### config.mk
export PLATFORM = asap7
export DESIGN_NAME = gray_counter
export DESIGN_NICKNAME = d
export VERILOG_FILES = /design/src/rtl/gray_pkg.sv /design/src/rtl/gray_conv.sv /design/src/rtl/gray_counter.sv
export SDC_FILE = /design/constraint.sdc
export NUM_CORES = 1
export LEC_CHECK = 0
export ABC_AREA = 1
export BUFFER_PORTS_ARGS = -buffer_cell BUFx4_ASAP7_75t_R
export CAP_MARGIN = 20
export CORE_ASPECT_RATIO = 0.8
export CORE_MARGIN = 3
export CORE_UTILIZATION = 30
export CORNER = WC
export DETAILED_ROUTE_END_ITERATION = 12
export PLACE_DENSITY = 0.62
export RECOVER_POWER = 25
export SYNTH_ARGS = -nofsm -noshare
export SYNTH_HDL_FRONTEND = slang
export SYNTH_SLANG_ARGS = --single-unit
### constraint.sdc
# times in ps, capacitances in fF
create_clock -name clk -period 520 [get_ports clk]
set_input_delay 26 -clock clk [delete_from_list [all_inputs] [get_ports clk]]
set_output_delay 26 -clock clk [all_outputs]
set_load 0.5 [all_outputs]
### src/rtl/gray_pkg.sv
// Shared Gray-code helpers and counter constants.
package gray_pkg;

  // Widest counter supported; helper functions work at this width.
  localparam int unsigned MAX_W = 16;

  // Values for the SATURATE parameter of gray_counter.
  localparam int unsigned MODE_WRAP = 0;
  localparam int unsigned MODE_SAT  = 1;

  // What the counter does on a given edge.
  typedef enum logic [1:0] {
    ActHold,
    ActLoad,
    ActStep,
    ActWrap
  } act_e;

  function automatic logic [MAX_W-1:0] bin2gray(input logic [MAX_W-1:0] x);
    return x ^ (x >> 1);
  endfunction

  // Prefix-XOR from the MSB down; zero-extended inputs decode correctly.
  function automatic logic [MAX_W-1:0] gray2bin(input logic [MAX_W-1:0] g);
    logic [MAX_W-1:0] b;
    b[MAX_W-1] = g[MAX_W-1];
    for (int i = MAX_W - 2; i >= 0; i--) begin
      b[i] = b[i+1] ^ g[i];
    end
    return b;
  endfunction

endpackage

### src/rtl/gray_conv.sv
// Combinational binary/Gray converter; TO_GRAY selects the direction.
module gray_conv
  import gray_pkg::*;
#(
  parameter int unsigned WIDTH   = 3,
  parameter bit          TO_GRAY = 1'b1
) (
  input  logic [WIDTH-1:0] data_i,
  output logic [WIDTH-1:0] data_o
);

  if (TO_GRAY) begin : g_to_gray
    assign data_o = WIDTH'(bin2gray(MAX_W'(data_i)));
  end else begin : g_to_bin
    assign data_o = WIDTH'(gray2bin(MAX_W'(data_i)));
  end

endmodule

### src/rtl/gray_counter.sv
// Registered Gray-code up/down counter with Gray-coded parallel load,
// wrap-or-saturate policy and terminal-count flags.
module gray_counter
  import gray_pkg::*;
#(
  parameter int unsigned WIDTH    = 3,
  parameter int unsigned SATURATE = MODE_WRAP
) (
  input  logic             clk,
  input  logic             rst,
  input  logic             en,
  input  logic             up,
  input  logic             load,
  input  logic [WIDTH-1:0] load_gray,
  output logic [WIDTH-1:0] gray_out,
  output logic [WIDTH-1:0] bin_out,
  output logic             tc,
  output logic             wrap
);

  localparam logic [WIDTH-1:0] MaxVal = {WIDTH{1'b1}};

  logic [WIDTH-1:0] bin_q, bin_d;
  logic [WIDTH-1:0] gray_q, gray_d;
  logic [WIDTH-1:0] load_bin;
  logic             wrap_q, wrap_d;
  logic             at_end;
  act_e             act;

  // Load path: decode the Gray-coded load value to binary.
  gray_conv #(
    .WIDTH   (WIDTH),
    .TO_GRAY (1'b0)
  ) u_load_conv (
    .data_i (load_gray),
    .data_o (load_bin)
  );

  // Output path: encode the next count so gray_q is registered with bin_q.
  gray_conv #(
    .WIDTH   (WIDTH),
    .TO_GRAY (1'b1)
  ) u_out_conv (
    .data_i (bin_d),
    .data_o (gray_d)
  );

  // Count sits at the end of the range for the current direction.
  assign at_end = up ? (bin_q == MaxVal) : (bin_q == '0);
  assign tc     = at_end;

  // Decide this edge's action; load beats en, saturation turns a wrap into a hold.
  always_comb begin
    act = ActHold;
    if (load) begin
      act = ActLoad;
    end else if (en) begin
      if (!at_end) begin
        act = ActStep;
      end else if (SATURATE == MODE_SAT) begin
        act = ActHold;
      end else begin
        act = ActWrap;
      end
    end
  end

  // Next binary count and wrap pulse from the chosen action.
  always_comb begin
    bin_d  = bin_q;
    wrap_d = 1'b0;
    unique case (act)
      ActLoad: bin_d = load_bin;
      ActStep: bin_d = up ? bin_q + WIDTH'(1) : bin_q - WIDTH'(1);
      ActWrap: begin
        bin_d  = up ? '0 : MaxVal;
        wrap_d = 1'b1;
      end
      default: bin_d = bin_q;
    endcase
  end

  // State registers, cleared immediately by reset.
  always_ff @(posedge clk or posedge rst) begin
    if (rst) begin
      bin_q  <= '0;
      gray_q <= '0;
      wrap_q <= 1'b0;
    end else begin
      bin_q  <= bin_d;
      gray_q <= gray_d;
      wrap_q <= wrap_d;
    end
  end

  assign bin_out  = bin_q;
  assign gray_out = gray_q;
  assign wrap     = wrap_q;

endmodule

# Yosys cells after proc, flatten, opt, wreduce, memory -nomap -nowiden
# Cells that the tools add are included.
op_classes:
  div: 0
  n_eq_ne: 4
  shifts: 0
  order_cmp: 0
  n_reduce_logical: 1
  n_mul: 0
  muxes: 8
  n_addsub: 2
  bitwise: 3
op_table:
  columns: ["op", "count"]
  rows:
  - ["$pmux W3 S3", 1]
  - ["$mux W3", 2]
  - ["$eq A2 B2 Y1 const B", 2]
  - ["$mux W2", 2]
  - ["$add A3 B1 Y3 const B", 1]
  - ["$eq A3 B3 Y1 const B", 1]
  - ["$logic_not A3 Y1", 1]
  - ["$mux W1", 3]
  - ["$sub A3 B1 Y3 const B", 1]
  - ["$xor A3 B2 Y3", 1]
  - ["$eq A2 B1 Y1 const B", 1]
  - ["$xor A1 B1 Y1", 2]
totals:
  ff_bits: 7
  out_inout_bits: 8
  romBits: 0
  latch_bits: 0
  n_memories: 0
  ramBits: 0

# Depth between registers and ports, before layout
# Gate-level depths: netlist of the first run.
depth:
  ltp_word: 8
  ltp_mapped: 8
  ltp_nobuf: 8

# Hierarchy
# Synthesis of the first run repeated with hierarchy kept, for this count alone.
hier_totals:
  hier_cells: 51
  area_unflattened_um2: 7.800
by_module_without_submodules:
  columns: ["mod", "cells_each", "area_per_inst_um2", "n_inst"]
  rows:
  - ["gray_counter", 45, 6.969, 1]
  - ["gray_conv (u_out_conv)", 3, 0.423, 1]
  - ["gray_conv (u_load_conv)", 3, 0.408, 1]

# Worst setup path before layout of the first run
# OpenSTA, ideal clock, no wires.
synth_timing:
  kind: "reg-to-reg"
  start: "register bin_q[1] (netlist: bin_out[1])"
  end: "register gray_q[1] (netlist: gray_out[1])"
  stages_incl_launch_ff: 7
  required_time_ps: 484.2
  n_path_buf: 0
  arrival_time_ps: 368.4
  setup_slack_ps: 115.8
  path_cell_list: "DFFASRHQNx1 > INVx1 > FAx1 > INVx1 > AOI21x1 > NAND3x1 > NAND2x2"
synth_between:
  elab_chain_cells: 8
synth_lines:
  columns: ["item", "line", "source"]
  rows:
  - ["start, declared", "gray_counter.sv:23", "logic [WIDTH-1:0] bin_q, bin_d;"]
  - ["start signal, assigned", "gray_counter.sv:90", "bin_q <= bin_d;"]
  - ["$eq A3 B3 Y1 or $logic_not A3 Y1 (tied branches)", "gray_counter.sv:49", "assign at_end = up ? (bin_q == MaxVal) : (bin_q == '0);"]
  - ["$mux W1", "gray_counter.sv:49", null]
  - ["$mux W1", "gray_counter.sv:58", "if (!at_end) begin"]
  - ["$mux W2", "gray_counter.sv:57", "end else if (en) begin"]
  - ["$mux W2", "gray_counter.sv:55", "if (load) begin"]
  - ["$eq A2 B2 Y1 or $eq A2 B1 Y1 (tied branches)", "gray_counter.sv:72", "unique case (act)"]
  - ["$pmux W3 S3 *", "gray_counter.sv:72", null]
  - ["$xor A3 B2 Y3 *", "gray_pkg.sv:20", "return x ^ (x >> 1);"]
  - ["net gray_d[1]", "gray_counter.sv:24", "logic [WIDTH-1:0] gray_q, gray_d;"]
  - ["end signal, assigned", "gray_counter.sv:91", "gray_q <= gray_d;"]
  - ["end, declared", "gray_counter.sv:24", null]
# Mark *: on every way through the listed nets, which the timed path passes. The rest lies on a longest branch.

# Worst setup path in the final report of the first run
# Same ends and word-level chain as after synthesis.

==> results of run 1 <==
==> logic make-up (layout without fill, tap and decap cells) <==
| group | count (synthesis) | after routing | synth area share |
|---|---|---|---|
| AND/OR/NAND/NOR | 21 | 21 | 0.3136 |
| buffers and inverters | 17 | 34 | 0.1166 |
| AO/OA/AOI/OAI | 13 | 13 | 0.1773 |
| XOR/XNOR | 6 | 6 | 0.1084 |
| flip-flops | 6 | 6 | 0.2562 |
| adder cells (fa/ha/maj) | 1 | 1 | 0.02299 |
| other | 1 | 6 | 0.004926 |
==> layout make-up <==
class	count	share of cell area
Clock buffer	3	0.01870
Inverter	15	0.06983
Multi-Input combinational cell	41	0.4726
Sequential cell	6	0.1945
Tap cell	34	0.08479
Tie cell	6	0.02244
Timing Repair Buffer	16	0.1372
==> metrics by stage <==
step                instance area, µm²  hold WS (ps)  power (µW)  std cells
finish                           11.69        0.7042       54.48        121
global route                     11.69        0.5999       57.28        121
CTS                              11.69       0.07944       55.26        121
detailed placement               11.47         60.40       47.13        118
global placement                 11.47         60.95       46.96        118
floorplan                        9.098         17.00       38.86         70
==> layout by cell type (no fill, tap or decap), types with 2 or more instances in the layout <==
cell type	count
XOR2x2	3
NAND2x2	2
AND2x4	2
INVx1	11
BUFx2	4
NAND2x1	5
TIEHIx1	6
BUFx4	15
OAI21x1	7
NAND3x1	3
AOI21x1	4
DFFASRHQNx1	6
NOR2x2	5
NOR2x1	2
XNOR2x2	3
==> power groups by stage <==
stage / clock network, µW / registers, µW / logic, µW
after floorplan: 0 / 14.2 / 24.6
after global placement: 0 / 14.4 / 32.5
after detailed placement: 0 / 14.4 / 32.7
after CTS: 8.23 / 14.3 / 32.7
after global routing: 8.71 / 14.4 / 34.2
final: 8.15 / 14.3 / 32.1
==> sequential cells by signal (all words and copies together), names as in the netlist <==
| register | cells |
|---|---|
| wrap | 1 |
| gray_out | 2 |
| bin_out | 3 |
==> cells in the mapped netlist <==
cell         instances
NAND3x1              3
INVx2                1
AND2x4               2
XNOR2x2              3
NAND2x1              5
NOR2x1               2
XOR2x2               3
INVx3                1
BUFx2                1
INVx1               11
TIEHIx1              1
DFFASRHQNx1          6
AOI21x1              4
NOR2x2               5
OAI22x1              1
INVx6                1
AOI22x1              1
AND3x1               1
NAND3x2              1
NAND2x2              2
INVx4                1
OAI21x1              7
BUFx6f               1
FAx1                 1
==> how the worst min path moves through the flow <==
stage | to | slack [ps] | cells after the start
2_1_floorplan | bin_out[0]$_DFF_PP0_ | 17 | 1
3_3_place_gp | wrap$_DFF_PP0_ | 61 | 2
3_5_place_dp | wrap$_DFF_PP0_ | 60 | 2
4_1_cts | wrap$_DFF_PP0_ | 0.08 | 2
5_1_grt | wrap$_DFF_PP0_ | 0.6 | 2
6_report | gray_out[0]$_DFF_PP0_ | 0.7 | 2
==> routing by layer <==
layer | vias to the layer above | wire (µm) | part of all wire | global-route usage
M5 | 0 | 26 | 0.16 | 0.02026
M3 | 27 | 76 | 0.46 | 0.02888
M1 | 232 | - | - | -
M7 | - | 0 | 0 | 0
M6 | 0 | 0 | 0 | 0
M4 | 18 | 8 | 0.048 | 0.006862
M2 | 291 | 54 | 0.33 | 0.03013
==> reports/qor.txt, run 1 <==
Status -> complete, no violations
Min Tclk post-route -> 427.9 ps
Syn Area/Cell -> 0.1366 µm²
Worst R2R Setup Slack -> 92 ps
Reg2Reg Depth -> 6
Worst-path fanout max -> 5
Clock power share -> 0.150
Flop pwr share -> 0.262
Setup Buffers After CTS -> 0
Die area -> 131.3 µm²
Sw Ratio -> 0.4056
CP endpoint -> gray_out[1]$_DFF_PP0_
Grt ovf -> 0
RR Endpoint -> gray_out[1]$_DFF_PP0_
Drt first pass iters -> 2
Slew margin rel. -> 0.6613
Clock Tree Buf Depth -> 2
ANT nets after route -> 0
Gpl congestion -> 0.4542
Worst Path Class, Setup -> reg -> reg
Slowest Stage Delay on Critical Path -> 124 ps
Final period util -> 0.8228
VDD IR max -> 0.0007852 V
Worst setup margin -> 92.15 ps
Vias -> 568
RSZ-0062 raised after global routing -> false
DR WL/cell -> 1.372 µm
Clock Skews -> 2.250 ps
CP Cell Sequence -> INVx1, FAx1, INVx1, AOI21x1, NAND3x1, NAND2x2
Final net count -> 98
CP Buf/Inv Count -> 2
Area Overhead vs Synth -> 31.70%
Finish-stage setup viols -> 0
Number of hold buffers added after CTS -> 0
Final Hold Vio Count -> 0
Reg area -> 2.274 µm²
Total Wirelength -> 166 µm
Pins Over Slew Limit -> 0
Die Span Y -> 10.87 µm
Ys Warns -> 1
Synth Instances -> 65
Area of the multi-input gates -> 5.526 µm²
Core area -> 27.76 µm²
Share of layout cells above drive strength 1 -> 0.4483
Cell Area, Synth -> 8.879 µm²
Crit end category -> register
CTS tree -> done
Hpwl dp -> 156.5 µm
Site Rows -> 17
Internal power -> 32.27 µW
TritonCTS Buffers -> 3
Die width -> 12.08 µm
Max Cap Violations -> 0
Synth unique cells -> 24
FF+latch count, synth -> 6
Clock latency on the worst-skew pair -> 52 ps
WP depth -> 6
CTS H-tree depth -> 1
Diodes inserted -> 0
PwrDens -> 4659 nW/µm²
Combinational share of power -> 0.589
Drt via density -> 4.694
Port Buffers -> 15
Global Route Usage Sum -> 0.01722
Initial Utilization -> 0.3198
Num Clock Sinks -> 6
Final Util -> 0.4212
Clock root cell -> BUFx2
Clock Pin Slew Worst Setup and Hold Paths -> 18 ps
Hold WC Path Type -> in -> async
Synth top area cells -> DFFASRHQNx1 26%, OAI21x1 9.2%, NOR2x2 8.2%
Worst Setup Start Kind -> register
Fmax -> 2337 MHz
Setup TNS -> 0 ps
Req. time, crit path -> 543 ps
Place WS -> 89.63 ps
Critical Path Start -> bin_out[1]$_DFF_PP0_
Largest net degree at the start of global routing -> 7
Vias in the first global route -> 586
Drc violations -> 0
Slowest cell on the critical path -> DFFASRHQNx1
I/O pin count -> 16
Actual slew at the worst max-slew pin -> 108.4 ps
Cell family with most CP delay -> flip-flops
Cell mode on critical path -> INVx1
Sequential share of the synthesized area -> 0.2562
Critical path arrival -> 451 ps
Post-CTS sizing -> 0
Fillcell total -> 154
FF-to-FF Start -> bin_out[1]$_DFF_PP0_
Wire length of the first global-routing pass -> 279 µm
Sw power -> 22.10 µW
Leak -> 0.1105 µW
Dominant cell type by area after synthesis -> DFFASRHQNx1
Yosys top cell area share -> 0.2562
DRT iter0 DRCs -> 3
(Power assumes the default switching activity.)
==> run 2: changes to the inputs <==
PLACE_DENSITY = 0.64   (was 0.62)
clock period = 360 ps   (was 520 ps; I/O delays follow)
==> reports/qor.txt, run 2 (synthesis gave the netlist of run 1 again) <==
Clock Tree Buf Depth -> 2
Most frequent cells in the layout -> 15 x BUFx4, 12 x BUFx2, 8 x INVx1
I/O pin count -> 16
Min Tclk post-route -> 361.0 ps
Critical path arrival -> 380 ps
Fillcell total -> 160
Hold WC Path Type -> in -> reg
WP depth -> 7
Final period util -> 1.003
Clock Pin Slew Worst Setup and Hold Paths -> 18 ps
Drt via density -> 4.594
Site Rows -> 17
Total power -> 87.62 µW
Max Cap Violations -> 0
Final net count -> 110
Worst setup margin -> -0.9944 ps
Actual slew at the worst max-slew pin -> 85.19 ps
Share of layout cells above drive strength 1 -> 0.5455
CTS tree -> done
PwrDens -> 6884 nW/µm²
Slew margin rel. -> 0.7338
Final Hold Vio Count -> 0
DRT iter0 DRCs -> 10
Area of the multi-input gates -> 5.526 µm²
Leak -> 0.1268 µW
Die area -> 131.3 µm²
Hold WS -> 4.524 ps
CP Buf/Inv Count -> 2
CP Cell Sequence -> BUFx3, NAND2x1, OAI21x1, AOI21x1, AOI21x1, BUFx3, NAND2x1
Global Route Usage Sum -> 0.01917
Core area -> 27.76 µm²
VDD IR max -> 0.001042 V
Die Span Y -> 10.87 µm
TritonCTS Buffers -> 3
Cells after DPL -> 125
Status -> complete, but fails checks
Req. time, crit path -> 379 ps
Number of flip-flops in the largest register -> 3
Pins Over Slew Limit -> 0
Clock latency on the worst-skew pair -> 52 ps
Worst-path fanout max -> 6
Die width -> 12.08 µm
CTS H-tree depth -> 1
Largest net degree at the start of global routing -> 7
Initial Utilization -> 0.3198
Finish-stage setup viols -> 2
Reg2Reg Depth -> 7
Clock root cell -> BUFx2
Commonest non-fill, non-tap cell in the layout -> BUFx4
ANT nets after route -> 0
Finished Layout Cells -> 133
Crit end category -> register
Failing checks -> negative setup slack
Area Overhead vs Synth -> 43.35%
Reg area -> 2.274 µm²
RSZ-0062 raised after global routing -> true
Hpwl dp -> 178.9 µm
Diodes inserted -> 0
Total Wirelength -> 195 µm
Drt first pass iters -> 2
Slowest cell on the critical path -> DFFASRHQNx1
Drc violations -> 0
Worst Path Class, Setup -> reg -> reg
Num Clock Sinks -> 6
Cell family with most CP delay -> flip-flops
Wire length of the first global-routing pass -> 312 µm
DR WL/cell -> 1.466 µm
Vias in the first global route -> 647
Vias -> 611
Grt ovf -> 0
Clock Skews -> 2.976 ps
Port Buffers -> 15
Slowest Stage Delay on Critical Path -> 101 ps
Fmax -> 2770 MHz
WHS Path Cells -> 2
Gpl congestion -> 0.4559
Worst Setup Start Kind -> register
[run 2: cell types whose count changed in the layout (fill, tap and decap cells not counted)]
cell	previous run	this run
BUFx2	4	12
BUFx3	0	3
BUFx6f	0	1
INVx1	11	8
INVx2	1	4
[run 2: area by class of cell]
| cell class | instances | share of cell area |
|---|---|---|
| multi-input cells | 41 | 0.4341 |
| tie cells | 6 | 0.02062 |
| repair buffers | 28 | 0.2039 |
| inverters | 15 | 0.06758 |
| clock buffers | 3 | 0.01718 |
| well taps | 34 | 0.07789 |
| flip-flops and latches | 6 | 0.1787 |
[run 2: timing repair]
action,in CTS,in global routing
setup buffers,3,1
hold buffers,1,0
endpoints found under the setup margin,4,4
gates resized for setup,3,0
cloned,0,0
pin swaps,4,4
endpoints found under the hold margin,6,0
[run 2: worst paths after layout]
check	from	endpoint	slack [ps]
worst max-delay path	bin_out[0]$_DFF_PP0_	bin_out[1]$_DFF_PP0_	-1
worst min register to register	bin_out[2]$_DFF_PP0_	wrap$_DFF_PP0_	133
worst min-delay path	load	bin_out[0]$_DFF_PP0_	5
max in group asynchronous	rst	bin_out[1]$_DFF_PP0_	315
min in group asynchronous	rst	gray_out[0]$_DFF_PP0_	21
worst max register to register	bin_out[0]$_DFF_PP0_	bin_out[1]$_DFF_PP0_	-1
[run 2: metal layers]
metal | vias to the layer above | GRT usage | wire [µm]
M3 | 21 | 0.03813 | 103
M1 | 256 | - | -
M5 | 0 | 0.01663 | 22
M2 | 318 | 0.03396 | 62
M6 | 0 | 0 | 0
M7 | - | 0 | 0
M4 | 16 | 0.005072 | 7
[run 2: power breakdown]
group          internal [µW]  total, µW  switching (µW)
logic                   29.0       57.1            28.0
registers               17.4       18.9            1.50
clock network           6.55       11.6            5.00
total                   53.0       87.6            34.5
[run 2: stage by stage]
step	worst slack, ps	cell area (µm²)	util	setup TNS [ps]
global placement	0.4702	12.07	0.4349	0
global route	-13.37	12.73	0.4585	-48.09
CTS	-4.141	12.66	0.4559	-5.202
floorplan	-27.68	9.113	-	-57.80
detailed placement	-16.29	12.07	0.4349	-32.26
finish	-0.9944	12.73	0.4585	-1.194
==> run 3: changes to the inputs <==
PLACE_DENSITY = unset   (was 0.64)
SETUP_SLACK_MARGIN = 15.0   (was unset)
==> reports/qor.txt, run 3 (synthesis gave the netlist of run 1 again) <==
Worst-path fanout max -> 3
CTS H-tree depth -> 1
Hpwl dp -> 164.3 µm
Slew margin rel. -> 0.7349
Finish-stage setup viols -> 0
Num Clock Sinks -> 6
Setup TNS -> 0 ps
Worst Path Class, Setup -> reg -> reg
PwrDens -> 6868 nW/µm²
Commonest non-fill, non-tap cell in the layout -> BUFx4
Die Span Y -> 10.87 µm
GRT M2 Usage -> 0.03322
Core area -> 27.76 µm²
Leak -> 0.1332 µW
ANT nets after route -> 0
Vias in the first global route -> 608
Share of layout cells above drive strength 1 -> 0.5784
FF-to-FF Start -> bin_out[1]$_DFF_PP0_
Slowest Stage Delay on Critical Path -> 99 ps
Design area -> 13.12 µm²
DRT iter0 DRCs -> 6
Vias -> 620
Drc violations -> 0
Cells after DPL -> 125
Actual slew at the worst max-slew pin -> 84.85 ps
Critical path arrival -> 379 ps
Port Buffers -> 15
Fillcell total -> 145
Site Rows -> 17
Clock latency on the worst-skew pair -> 52 ps
Crit end category -> register
Min Tclk post-route -> 356.7 ps
Total Wirelength -> 182 µm
Place WS -> -11.87 ps
RSZ-0062 raised after global routing -> true
Wire length of the first global-routing pass -> 287 µm
Critical Path Start -> bin_out[1]$_DFF_PP0_
DR WL M3 -> 87 µm
Number of flip-flops in the largest register -> 3
M4 WL -> 7 µm
Max Cap Violations -> 0
VDD IR max -> 0.001025 V
Pins Over Slew Limit -> 0
CP Buf/Inv Count -> 3
Req. time, crit path -> 382 ps
Most frequent cells in the layout -> 14 x BUFx4, 12 x BUFx2, 8 x INVx1
Drt first pass iters -> 2
Wire length on M2 -> 63 µm
Worst setup margin -> 3.332 ps
Global Route Usage Sum -> 0.01748
Grt M3 use -> 0.03114
Final Util -> 0.4727
DR WL/cell -> 1.338 µm
Gpl congestion -> 0.4593
Die width -> 12.08 µm
Status -> complete, no violations
Slowest cell on the critical path -> DFFASRHQNx1
Cell family with most CP delay -> flip-flops
Cell mode on critical path -> INVx2
Clock Tree Buf Depth -> 2
Final net count -> 113
I/O pin count -> 16
Global routing's busiest layer -> M2
TritonCTS Buffers -> 3
GR Layer Usage M4 -> 0.004177
Placed cell area -> 12.07 µm²
Final Hold Vio Count -> 0
CTS tree -> done
Drt via density -> 4.559
Initial Utilization -> 0.3198
Hold WC Path Type -> in -> async
Clock root cell -> BUFx2
CP Cell Sequence -> INVx2, FAx1, BUFx3, INVx2, AOI21x1, NAND3x1, NAND2x2
Diodes inserted -> 0
Area Overhead vs Synth -> 47.79%
Grt ovf -> 0
Final period util -> 0.9907
Clock Skews -> 2.763 ps
Finished Layout Cells -> 136
Worst Setup Start Kind -> register
Fmax -> 2804 MHz
Die area -> 131.3 µm²
Largest net degree at the start of global routing -> 7
Clock Pin Slew Worst Setup and Hold Paths -> 19 ps
-- run 3: per-stage QoR --
stage / total power, µW / hold slack [ps]
2_1_floorplan: 56.31 / 9.002
5_1_grt: 94.31 / 18.49
3_3_place_gp: 72.00 / 54.93
3_5_place_dp: 72.54 / 55.49
6_report: 90.12 / 20.56
4_1_cts: 87.93 / 0.8102
-- run 3: worst paths after layout --
path                                    endpoint  slack [ps]  cells past startpoint
setup / recovery           gray_out[1]$_DFF_PP0_           3                      7
hold / removal             gray_out[0]$_DFF_PP0_          21                      3
setup reg to reg           gray_out[1]$_DFF_PP0_           3                      7
hold reg to reg                   wrap$_DFF_PP0_         148                      3
max in group asynchronous   bin_out[1]$_DFF_PP0_         315                      3
min in group clk            bin_out[0]$_DFF_PP0_          22                      3
-- run 3: repair_timing --
item                                    in CTS  in global routing
hold buffers                                 1                  1
resized for setup                            3                  5
endpoints found under the setup margin       5                  5
pin swaps                                    4                 10
setup buffers                                3                  3
hold endpoints to repair                     6                  1
-- run 3: worst register-to-register path: stages, from the launching register on --
cell,delay [ps]
DFFASRHQNx1,99
INVx2,25
FAx1,70
BUFx3,40
INVx2,12
AOI21x1,32
NAND3x1,29
NAND2x2,21
-- run 3: metal layers --
metal  part of all wire  up-vias
M7                    0        -
M6                    0        0
M5                 0.13        0
M4                0.038       14
M3                 0.48       26
M2                 0.35      318
M1                    -      262
-- run 3: area by class of cell --
type / count / area [µm²] / share of cell area
multi-input combinational: 41 / 5.642 / 0.4300
inverter: 15 / 0.8602 / 0.06556
timing repair buffer: 31 / 2.872 / 0.2189
tap: 34 / 0.9914 / 0.07556
tie: 6 / 0.2624 / 0.02000
clock buffer: 3 / 0.2187 / 0.01667
sequential: 6 / 2.274 / 0.1733
-- run 3: where the power goes --
part	switching (µW)	leakage [µW]	internal (µW)	total, µW
registers	1.47	0.0140	17.4	18.9
clock network	5.31	0.00283	6.57	11.9
logic	28.7	0.116	30.5	59.4
